[config.mk]
export PLATFORM = asap7
export DESIGN_NAME = floating_multiplication_flat
export DESIGN_NICKNAME = d
export VERILOG_FILES = /design/src/rtl/float_pkg.sv /design/src/rtl/floating_multiplication_if.sv /design/src/rtl/float_mul_round.sv /design/src/rtl/floating_multiplication.sv /design/src/flat_wrapper.sv
export SDC_FILE = /design/constraint.sdc
export NUM_CORES = 2
export LEC_CHECK = 0
export BUFFER_PORTS_ARGS = -buffer_cell BUFx3_ASAP7_75t_R
export CAP_MARGIN = 20
export CORE_MARGIN = 1.5
export CORE_UTILIZATION = 50
export CORNER = BC
export DETAILED_ROUTE_END_ITERATION = 6
export PLACE_DENSITY = 0.71
export SETUP_SLACK_MARGIN = 10.0
export SYNTH_ARGS = -nofsm -noshare
export SYNTH_HDL_FRONTEND = slang
export SYNTH_SLANG_ARGS = --single-unit
export TNS_END_PERCENT = 20
[constraint.sdc]
# times in ps, capacitances in fF
create_clock -name clk -period 2250 [get_ports clk]
set_input_delay 0 -clock clk [delete_from_list [all_inputs] [get_ports clk]]
set_output_delay 0 -clock clk [all_outputs]
set_load 3 [all_outputs]
[src/rtl/float_pkg.sv]
// Shared binary32 definitions for the floating-point multiplier.
// Provides field widths, bias, special encodings, an unpacked field view and
// classification helpers. Subnormal encodings classify as zero (denormals-are-zero).
package float_pkg;

  localparam int unsigned FP_EXP_W  = 8;
  localparam int unsigned FP_FRAC_W = 23;
  localparam int unsigned FP_BIAS   = 127;

  localparam logic [31:0]         FP_QNAN    = 32'h7FC0_0000;
  localparam logic [FP_EXP_W-1:0] FP_EXP_MAX = 8'hFF;

  typedef struct packed {
    logic                 sign;
    logic [FP_EXP_W-1:0]  exp;
    logic [FP_FRAC_W-1:0] frac;
  } fp_t;

  function automatic fp_t fp_unpack(input logic [31:0] x);
    return fp_t'(x);
  endfunction

  // Exponent field of zero covers both true zero and subnormals.
  function automatic logic fp_is_zero(input fp_t x);
    return x.exp == '0;
  endfunction

  function automatic logic fp_is_inf(input fp_t x);
    return (x.exp == FP_EXP_MAX) && (x.frac == '0);
  endfunction

  function automatic logic fp_is_nan(input fp_t x);
    return (x.exp == FP_EXP_MAX) && (x.frac != '0);
  endfunction

endpackage

[src/rtl/floating_multiplication_if.sv]
// Operand/result bundle for the binary32 multiplier.
//   a, b    : operands driven by the master
//   result  : registered product driven by the slave
// With FLOAT_MUL_FLAGS_EN defined the bundle also carries the registered
// overflow, underflow and exception flags.
interface floating_multiplication_if #(
  parameter int unsigned XLEN = 32
);
  logic [XLEN-1:0] a;
  logic [XLEN-1:0] b;
  logic [XLEN-1:0] result;
`ifdef FLOAT_MUL_FLAGS_EN
  logic overflow;
  logic underflow;
  logic exception;

  modport master (output a, b, input result, overflow, underflow, exception);
  modport slave  (input a, b, output result, overflow, underflow, exception);
`else
  modport master (output a, b, input result);
  modport slave  (input a, b, output result);
`endif
endinterface

[src/rtl/float_mul_round.sv]
// Normalise and round-to-nearest-even a 48-bit significand product.
//   sign    : result sign, passed through
//   prod    : 24x24 significand product (hidden bits included), bit 47 or 46 leads
//   exp_in  : biased exponent eA+eB-bias before normalisation, 10-bit signed
//   res     : {sign, exp[7:0], frac} after normalise and round, not saturated
//   ovf     : final exponent >= 255, caller substitutes infinity
//   unf     : final exponent <= 0, caller substitutes signed zero
module float_mul_round (
  input  logic              sign,
  input  logic [47:0]       prod,
  input  logic signed [9:0] exp_in,
  output logic [31:0]       res,
  output logic              ovf,
  output logic              unf
);

  logic [22:0]       mant;
  logic              guard_bit;
  logic              round_bit;
  logic              sticky_bit;
  logic              round_up;
  logic [23:0]       mant_r;
  logic signed [9:0] exp_n;
  logic signed [9:0] exp_f;

  always_comb begin
    // Product of two [1,2) significands lies in [1,4): bit 47 set means >= 2.
    if (prod[47]) begin
      mant       = prod[46:24];
      guard_bit  = prod[23];
      round_bit  = prod[22];
      sticky_bit = |prod[21:0];
      exp_n      = exp_in + 10'sd1;
    end else begin
      mant       = prod[45:23];
      guard_bit  = prod[22];
      round_bit  = prod[21];
      sticky_bit = |prod[20:0];
      exp_n      = exp_in;
    end

    // Ties go to the even mantissa.
    round_up = guard_bit & (round_bit | sticky_bit | mant[0]);
    mant_r   = {1'b0, mant} + {23'd0, round_up};

    // All-ones mantissa rounding up wraps to zero; the value becomes 2.0 so bump exp.
    exp_f = exp_n + 10'(mant_r[23]);

    ovf = exp_f >= 10'sd255;
    unf = exp_f <= 10'sd0;
    res = {sign, exp_f[7:0], mant_r[22:0]};
  end

endmodule

[src/rtl/floating_multiplication.sv]
// IEEE-754 binary32 multiplier with a single output register (latency 1,
// one product per clock). Round-to-nearest-even, subnormal inputs read as
// zero and subnormal results flush to signed zero.
//   clk   : clock, all state on the rising edge
//   rst   : synchronous active-high reset, clears result (and flags)
//   bus   : floating_multiplication_if.slave, operands a/b in, result out
// Build option FLOAT_MUL_FLAGS_EN adds registered overflow, underflow and
// exception flags on the bus, aligned with result.
module floating_multiplication
  import float_pkg::*;
#(
  parameter int unsigned XLEN = 32
) (
  input logic                     clk,
  input logic                     rst,
  floating_multiplication_if.slave bus
);

  if (XLEN != 32) begin : gen_xlen_check
    $error("floating_multiplication: only XLEN=32 (binary32) is supported");
  end

  fp_t               op_a;
  fp_t               op_b;
  logic              sign;
  logic              a_zero, a_inf, a_nan;
  logic              b_zero, b_inf, b_nan;
  logic [47:0]       prod;
  logic signed [9:0] exp_sum;
  logic [31:0]       rnd_res;
  logic              rnd_ovf;
  logic              rnd_unf;
  logic [31:0]       result_d, result_q;

  assign op_a = fp_unpack(bus.a);
  assign op_b = fp_unpack(bus.b);

  assign a_zero = fp_is_zero(op_a);
  assign a_inf  = fp_is_inf(op_a);
  assign a_nan  = fp_is_nan(op_a);
  assign b_zero = fp_is_zero(op_b);
  assign b_inf  = fp_is_inf(op_b);
  assign b_nan  = fp_is_nan(op_b);

  assign sign = op_a.sign ^ op_b.sign;

  assign prod    = 48'({1'b1, op_a.frac}) * 48'({1'b1, op_b.frac});
  assign exp_sum = $signed({2'b00, op_a.exp}) + $signed({2'b00, op_b.exp})
                 - $signed(10'(FP_BIAS));

  float_mul_round u_round (
    .sign   (sign),
    .prod   (prod),
    .exp_in (exp_sum),
    .res    (rnd_res),
    .ovf    (rnd_ovf),
    .unf    (rnd_unf)
  );

  logic special_nan;
  logic special_inf;
  logic special_zero;

  assign special_nan  = a_nan | b_nan | (a_inf & b_zero) | (b_inf & a_zero);
  assign special_inf  = a_inf | b_inf;
  assign special_zero = a_zero | b_zero;

  // Priority: NaN / inf*0 > inf > zero > overflow > underflow > normal.
  always_comb begin
    result_d = rnd_res;
    if (special_nan) begin
      result_d = FP_QNAN;
    end else if (special_inf) begin
      result_d = {sign, FP_EXP_MAX, 23'h0};
    end else if (special_zero) begin
      result_d = {sign, 31'h0};
    end else if (rnd_ovf) begin
      result_d = {sign, FP_EXP_MAX, 23'h0};
    end else if (rnd_unf) begin
      result_d = {sign, 31'h0};
    end
  end

  always_ff @(posedge clk) begin
    if (rst) begin
      result_q <= '0;
    end else begin
      result_q <= result_d;
    end
  end

  assign bus.result = result_q;

`ifdef FLOAT_MUL_FLAGS_EN
  logic finite_path;
  logic overflow_d, overflow_q;
  logic underflow_d, underflow_q;
  logic exception_d, exception_q;

  // Over/underflow only count when both operands were nonzero finite numbers.
  assign finite_path = ~special_nan & ~special_inf & ~special_zero;
  assign overflow_d  = finite_path & rnd_ovf;
  assign underflow_d = finite_path & ~rnd_ovf & rnd_unf;
  assign exception_d = a_nan | b_nan | a_inf | b_inf;

  always_ff @(posedge clk) begin
    if (rst) begin
      overflow_q  <= 1'b0;
      underflow_q <= 1'b0;
      exception_q <= 1'b0;
    end else begin
      overflow_q  <= overflow_d;
      underflow_q <= underflow_d;
      exception_q <= exception_d;
    end
  end

  assign bus.overflow  = overflow_q;
  assign bus.underflow = underflow_q;
  assign bus.exception = exception_q;
`endif

endmodule

[src/flat_wrapper.sv]
// flat-port wrapper written by rule: the top's interface ports become plain ports
module floating_multiplication_flat import float_pkg::*;
#(
  parameter int unsigned XLEN = 32
)
  (clk, rst, bus_a, bus_b, bus_result);
  floating_multiplication_if #(.XLEN(XLEN)) bus_i ();
  input logic clk;
  input logic rst;
  input wire logic [$bits(bus_i.a)-1:0] bus_a;
  input wire logic [$bits(bus_i.b)-1:0] bus_b;
  output wire logic [$bits(bus_i.result)-1:0] bus_result;
  assign bus_i.a = bus_a;
  assign bus_i.b = bus_b;
  assign bus_result = bus_i.result;
  floating_multiplication #(.XLEN(XLEN)) u_core (.clk(clk), .rst(rst), .bus(bus_i));
endmodule
### Word-level counts from Yosys, hierarchy flattened

Index checks and enable logic that the tools add are counted.

| storage, ports and cells | value |
|---|---|
| bits in registers | 32 |
| input port bits | 66 |
| word-level logic and storage cells | 48 |

| cells by class | value |
|---|---|
| $add $sub $neg | 5 |
| multipliers | 1 |
| order comparisons | 2 |
| equal/unequal tests | 2 |
| muxes and demuxes | 10 |
| bitwise operators | 11 |
| reductions and logical operators | 14 |

Operator list:

| kind | count |
|---|---|
| 2-to-1 mux 31 bit | 5 |
| multiplier 24 x 24 -> 48 bit | 1 |
| zero test 23 bit | 2 |
| nonzero test 23 bit | 2 |
| adder 23 x 1 -> 24 bit | 1 |
| 2-to-1 mux 23 bit | 1 |
| OR reduction 22 bit | 1 |
| OR reduction 21 bit | 1 |
| equality test 8 bit (second input constant) | 2 |
| zero test 8 bit | 2 |
| adder 10 x 1 -> 10 bit | 1 |
| adder 10 x 2 -> 10 bit (second input constant) | 1 |
| >= comparator 10 x 9 -> 1 bit (second input constant) | 1 |
| less-or-equal comparator 10 x 1 -> 1 bit (second input constant) | 1 |
| 2-to-1 mux 10 bit | 1 |
| subtractor 10 x 8 -> 10 bit (second input constant) | 1 |
| adder 8 x 8 -> 9 bit | 1 |
| bitwise OR 1 bit | 7 |
| OR reduction 6 bit | 1 |
| logical AND 1 bit | 4 |
| AND 1 bit | 3 |
| 2-to-1 mux 1 bit | 3 |
| OR reduction 2 bit | 1 |
| XOR 1 bit | 1 |

### Longest topological paths before layout

| depth | value |
|---|---|
| depth after elaboration | 14 |
| mapped depth | 39 |

### Hierarchy

Synthesis repeated with hierarchy kept, for this count alone.

| unflattened totals | value |
|---|---|
| cells, all modules | 2,925 |
| area, all modules | 308.352 um2 |

By module, submodules not included:

| module | times used | cells an instance | area an instance (um2) | seq. area each (um2) |
|---|---|---|---|---|
| floating_multiplication | 1 | 2,708 | 285.666 | 9.331 |
| float_mul_round | 1 | 217 | 22.686 | 0.000 |

### Least setup slack after synthesis

Ideal clock, no wire load.

| timing | value |
|---|---|
| path type | in2reg |
| start point | input bus_a[22] |
| end point | register u_core.result_q[0], in the netlist u_core.bus.result[0] |
| setup time | 15.0 ps |
| data arrival time | 921.9 ps |
| data required time | 2,235.0 ps |
| slack | 1,313.1 ps |
| stages on the path | 35 |
| buffers on the path | 7 |
| path through | BUFx6f > BUFx2 > BUFx2 > BUFx2 > AND2x2 > FAx1 > FAx1 > INVx1 > FAx1 > FAx1 > INVx1 > FAx1 > INVx1 > FAx1 > INVx1 > FAx1 > XOR2x2 > AND2x2 > AND4x1 > AO221x1 > AO21x1 > AOI22x1 > OA211x2 > XNOR2x2 > BUFx6f > NOR2x1 > OR5x1 > OR5x1 > BUFx3 > OR5x1 > XNOR2x1 > OA31x2 > AND3x2 > BUFx3 > OA21x2 |

| between the ends | value |
|---|---|
| longest elaborated chain between the ends | 9 |
| elaborated cells on any way between the ends | 23 |
| classes of those cells | add/sub (2); mul (1); order compare (2); mux (5); bitwise (8); reduce/logical (5) |

RTL lines:

| element | line | text |
|---|---|---|
| start: declaration | flat_wrapper.sv:10 | `input wire logic [$bits(bus_i.a)-1:0] bus_a;` |
| multiplier 24 x 24 -> 48 bit | floating_multiplication.sv:47 | `assign prod = 48'({1'b1, op_a.frac}) * 48'({1'b1, op_b.frac});` |
| 2-to-1 mux 1 bit | float_mul_round.sv:28 | `if (prod[47]) begin` |
| bitwise OR 1 bit (2 in a row) | float_mul_round.sv:43 | `round_up = guard_bit & (round_bit \| sticky_bit \| mant[0]);` |
| AND 1 bit | float_mul_round.sv:43 |  |
| adder 23 x 1 -> 24 bit | float_mul_round.sv:44 | `mant_r = {1'b0, mant} + {23'd0, round_up};` |
| adder 10 x 1 -> 10 bit | float_mul_round.sv:47 | `exp_f = exp_n + 10'(mant_r[23]);` |
| less-or-equal comparator 10 x 1 -> 1 bit / >= comparator 10 x 9 -> 1 bit (equally long branches) | float_mul_round.sv:50, float_mul_round.sv:49 |  |
| OR reduction 6 bit (no source line) | n/a |  |
| end signal: assignment | floating_multiplication.sv:88 | `result_q <= result_d;` |
| end: declaration | floating_multiplication.sv:33 | `logic [31:0] result_d, result_q;` |

Several ways; a longest one is shown, not always the timed one.
A chain may end at the register's enable or synchronous reset.

### Final worst setup path

| timing | value |
|---|---|
| start point | input bus_a[22] |
| end point | register u_core.result_q[18], in the netlist u_core.bus.result[18] |

The elaborated chain is that of the path after synthesis.

==> impl_metrics.yaml <==
run_status:
  status: "complete, no violations"
floorplanning:
  initial_core_util_pct: 50.7
  die_area_um2: 795
  die_x_um: 28.2
  number_of_top_level_pins: 98
  core.rowCount: 92
  vertical_die_dimension_um: 28.2
  core_area_um2: 625
detailed_routing:
  drc: 0
  via_count: 21693
  first_pass_iters: 5
  drt_iter0_drcs: 529
  route.detailed.vias_per_inst: 6.74
  routed_wl_um: 6150
  avgRoutedWirePerCell_um: 1.91
  residual_antenna_violating_net_count_after_detailed_routing: 0
critical_path:
  criticalPathCategory: "primary input to flop"
  critPathCapture: "u_core.bus.result[18]"
  worst_path_max_delay_cell: "FAx1"
  cp_data_arrival_time_ps: 1044
  critical_path_buf_inv_count: 1
  critical_path_required_ps: 2282
  worst-path-max-fanout: 36
  critical_path_end_type: "flop"
  timing.critical_path.from_type: "primary input"
  cp_cell_sequence: "BUFx3 -> AND2x2 -> FAx1 -> FAx1 -> FAx1 -> XNOR2x2 -> FAx1 -> OA21x2 -> AO32x1 -> AOI211x1 -> OR3x1 -> AO21x1 -> AO21x1 -> AO211x2 -> OA211x2 -> XNOR2x2 -> OR4x1 -> AO211x2 -> OR5x1 -> OR5x1 -> XNOR2x1 -> OA31x2 -> AND3x2 -> OA211x2"
  setup.worst_path.start: "bus_a[22]"
  max_stage_delay_ps: 115
  critical-path-top-delay-family: "adder cells"
  crit_cells: 24
  critical-path-top-cell-by-count: "FAx1"
sta:
  finalHoldViolations: 0
  maxClockFrequency_mhz: 988
  period_share_pct: 45.0
  setup_viol: 0
  worst_pin_slew_ps: 191
  final.min_clock_period_ps: 1012
  slew_violations: 0
  setup_tns_ps: 0
  worst_slew_margin_rel_pct: 40.3
  unrepaired_setup_endpoints_after_global_routing: "false"
logic_synthesis:
  ys_warn_count: 1
  synthDominantCellAreaShare_pct: 30.5
  synth_comb_area_leader: "adder cells"
  synth-adder-area-share_pct: 32.1
  synth_most_common_cell: "INVx1"
  ys_ff_latch: 32
  yosys.area_share.xor_xnor_pct: 12.8
  netlist_area_um2: 317
  synth_top_area_cell: "FAx1"
  postSynthNetCount: 3561
  synth.top_cells.by_area: "FAx1, AND2x2, INVx1"
  postSynthAreaPerCell_um2: 0.105
  synth_async_sr_flop_share_pct: 0
  synth-compound-area-share_pct: 8.46
  syn-instance-count: 3021
  synthSimpleGateAreaFrac_pct: 28.6
  synth-main-ff-cell: "DFFHQNx1"
  synth_top_cells_by_count: "INVx1, AND2x2, FAx1"
  synth.lib_cells_used.distinct: 42
  seq_area_frac_synth_pct: 2.94
cts:
  cts_buffers: 5
  cts.root.buffer_cell: "BUFx8"
  postCtsResizedCells: 0
  postCtsHoldBufs: 5
  tritoncts: "built"
  htree_levels: 2
  post_cts.repair.setup_buffers: 0
  cts.path.max_buffers: 2
  clock-sinks: 32
  cts.reportedPaths.clkPinSlew_ps: 10
finish:
  final_util_pct: 51.7
  max_ffs_per_register: 32
  area_growth_pct: 1.86
  drive_above_1_share_pct: 36.2
  antenna-diode-count: 0
  finish.net_count: 3527
grt:
  first_global_vias: 21007
  grt_util_all_layers_pct: 9.68
  globalRoute.totalOverflow: 0
  first_pass_grt_wire_length_um: 10300
  grt_max_degree: 37
flow_run:
  maxCapViolations: 0
placement:
  place.port_buffers: 97
  hpwlAfterDp_um: 5120
  routabilityCongestion: 0.598
worst_hold_path:
  hold_class: "primary input to flop"
[metrics by stage]
stage / cells / area [µm²] / hold slack [ps] / setup WS (ps)
final: 3219 / 323 / 4.73 / 1238
after global routing: 3219 / 323 / 4.55 / 1201
after CTS: 3219 / 323 / 3.78 / 1243
after detailed placement: 3206 / 322 / 13.1 / 1199
after global placement: 3206 / 322 / 13.0 / 1213
after floorplan: 3021 / 317 / 15.0 / 1313
[area by class of cell]
class                           count  area (µm²)
Fill cell                        3400         302
Multi-Input combinational cell   1998         260
Inverter                          848        37.1
Sequential cell                    32        9.33
Timing Repair Buffer              102        8.85
Tap cell                          231        6.74
Clock buffer                        8        1.14
[layout by cell type (no fill, tap or decap), types with 13 or more instances in the layout]
cell type  instances
OA21x2            50
OR2x2             45
AOI21x1           20
AND4x1            31
AOI211x1          13
INVx1            848
OR4x1             31
XNOR2x2          135
FAx1             474
OR3x1             35
AND3x1            61
DFFHQNx1          32
NAND2x1          142
MAJx2             39
OAI21x1           17
OR5x1             14
XOR2x2           113
BUFx3             97
NOR2x1            63
AO21x1            69
AND2x2           556
[worst min-delay path by stage]
| stage | startpoint | endpoint | slack, ps | depth (start not counted) |
|---|---|---|---|---|
| floorplan | rst | u_core.bus.result[23] | 15 | 2 |
| finish | bus_b[31] | u_core.bus.result[31] | 5 | 4 |
| detailed placement | rst | u_core.bus.result[24] | 13 | 2 |
| CTS | bus_b[31] | u_core.bus.result[31] | 4 | 4 |
| global route | bus_b[31] | u_core.bus.result[31] | 5 | 4 |
| global placement | rst | u_core.bus.result[24] | 13 | 2 |
[metal layers]
metal	share of wire [%]	wire [µm]	global-route usage [%]
M7	0	0	0
M6	0.049	3	0
M4	13	806	1.98
M5	2.6	160	1.53
M3	47	2910	18.9
M2	37	2270	24.8
[worst min-delay path, cell delays in order]
cell	delay (ps)
BUFx3	10
XOR2x2	17
BUFx2	12
AND3x1	11
[logic make-up after synthesis]
group	count (synthesis)
flops	32
simple gates	1006
fa+ha+maj	513
compound gates	227
buf+inv	991
xor+xnor	252
Power is not shown: default switching activity piles up to over one toggle a cycle in this logic, so the estimate is an artifact.
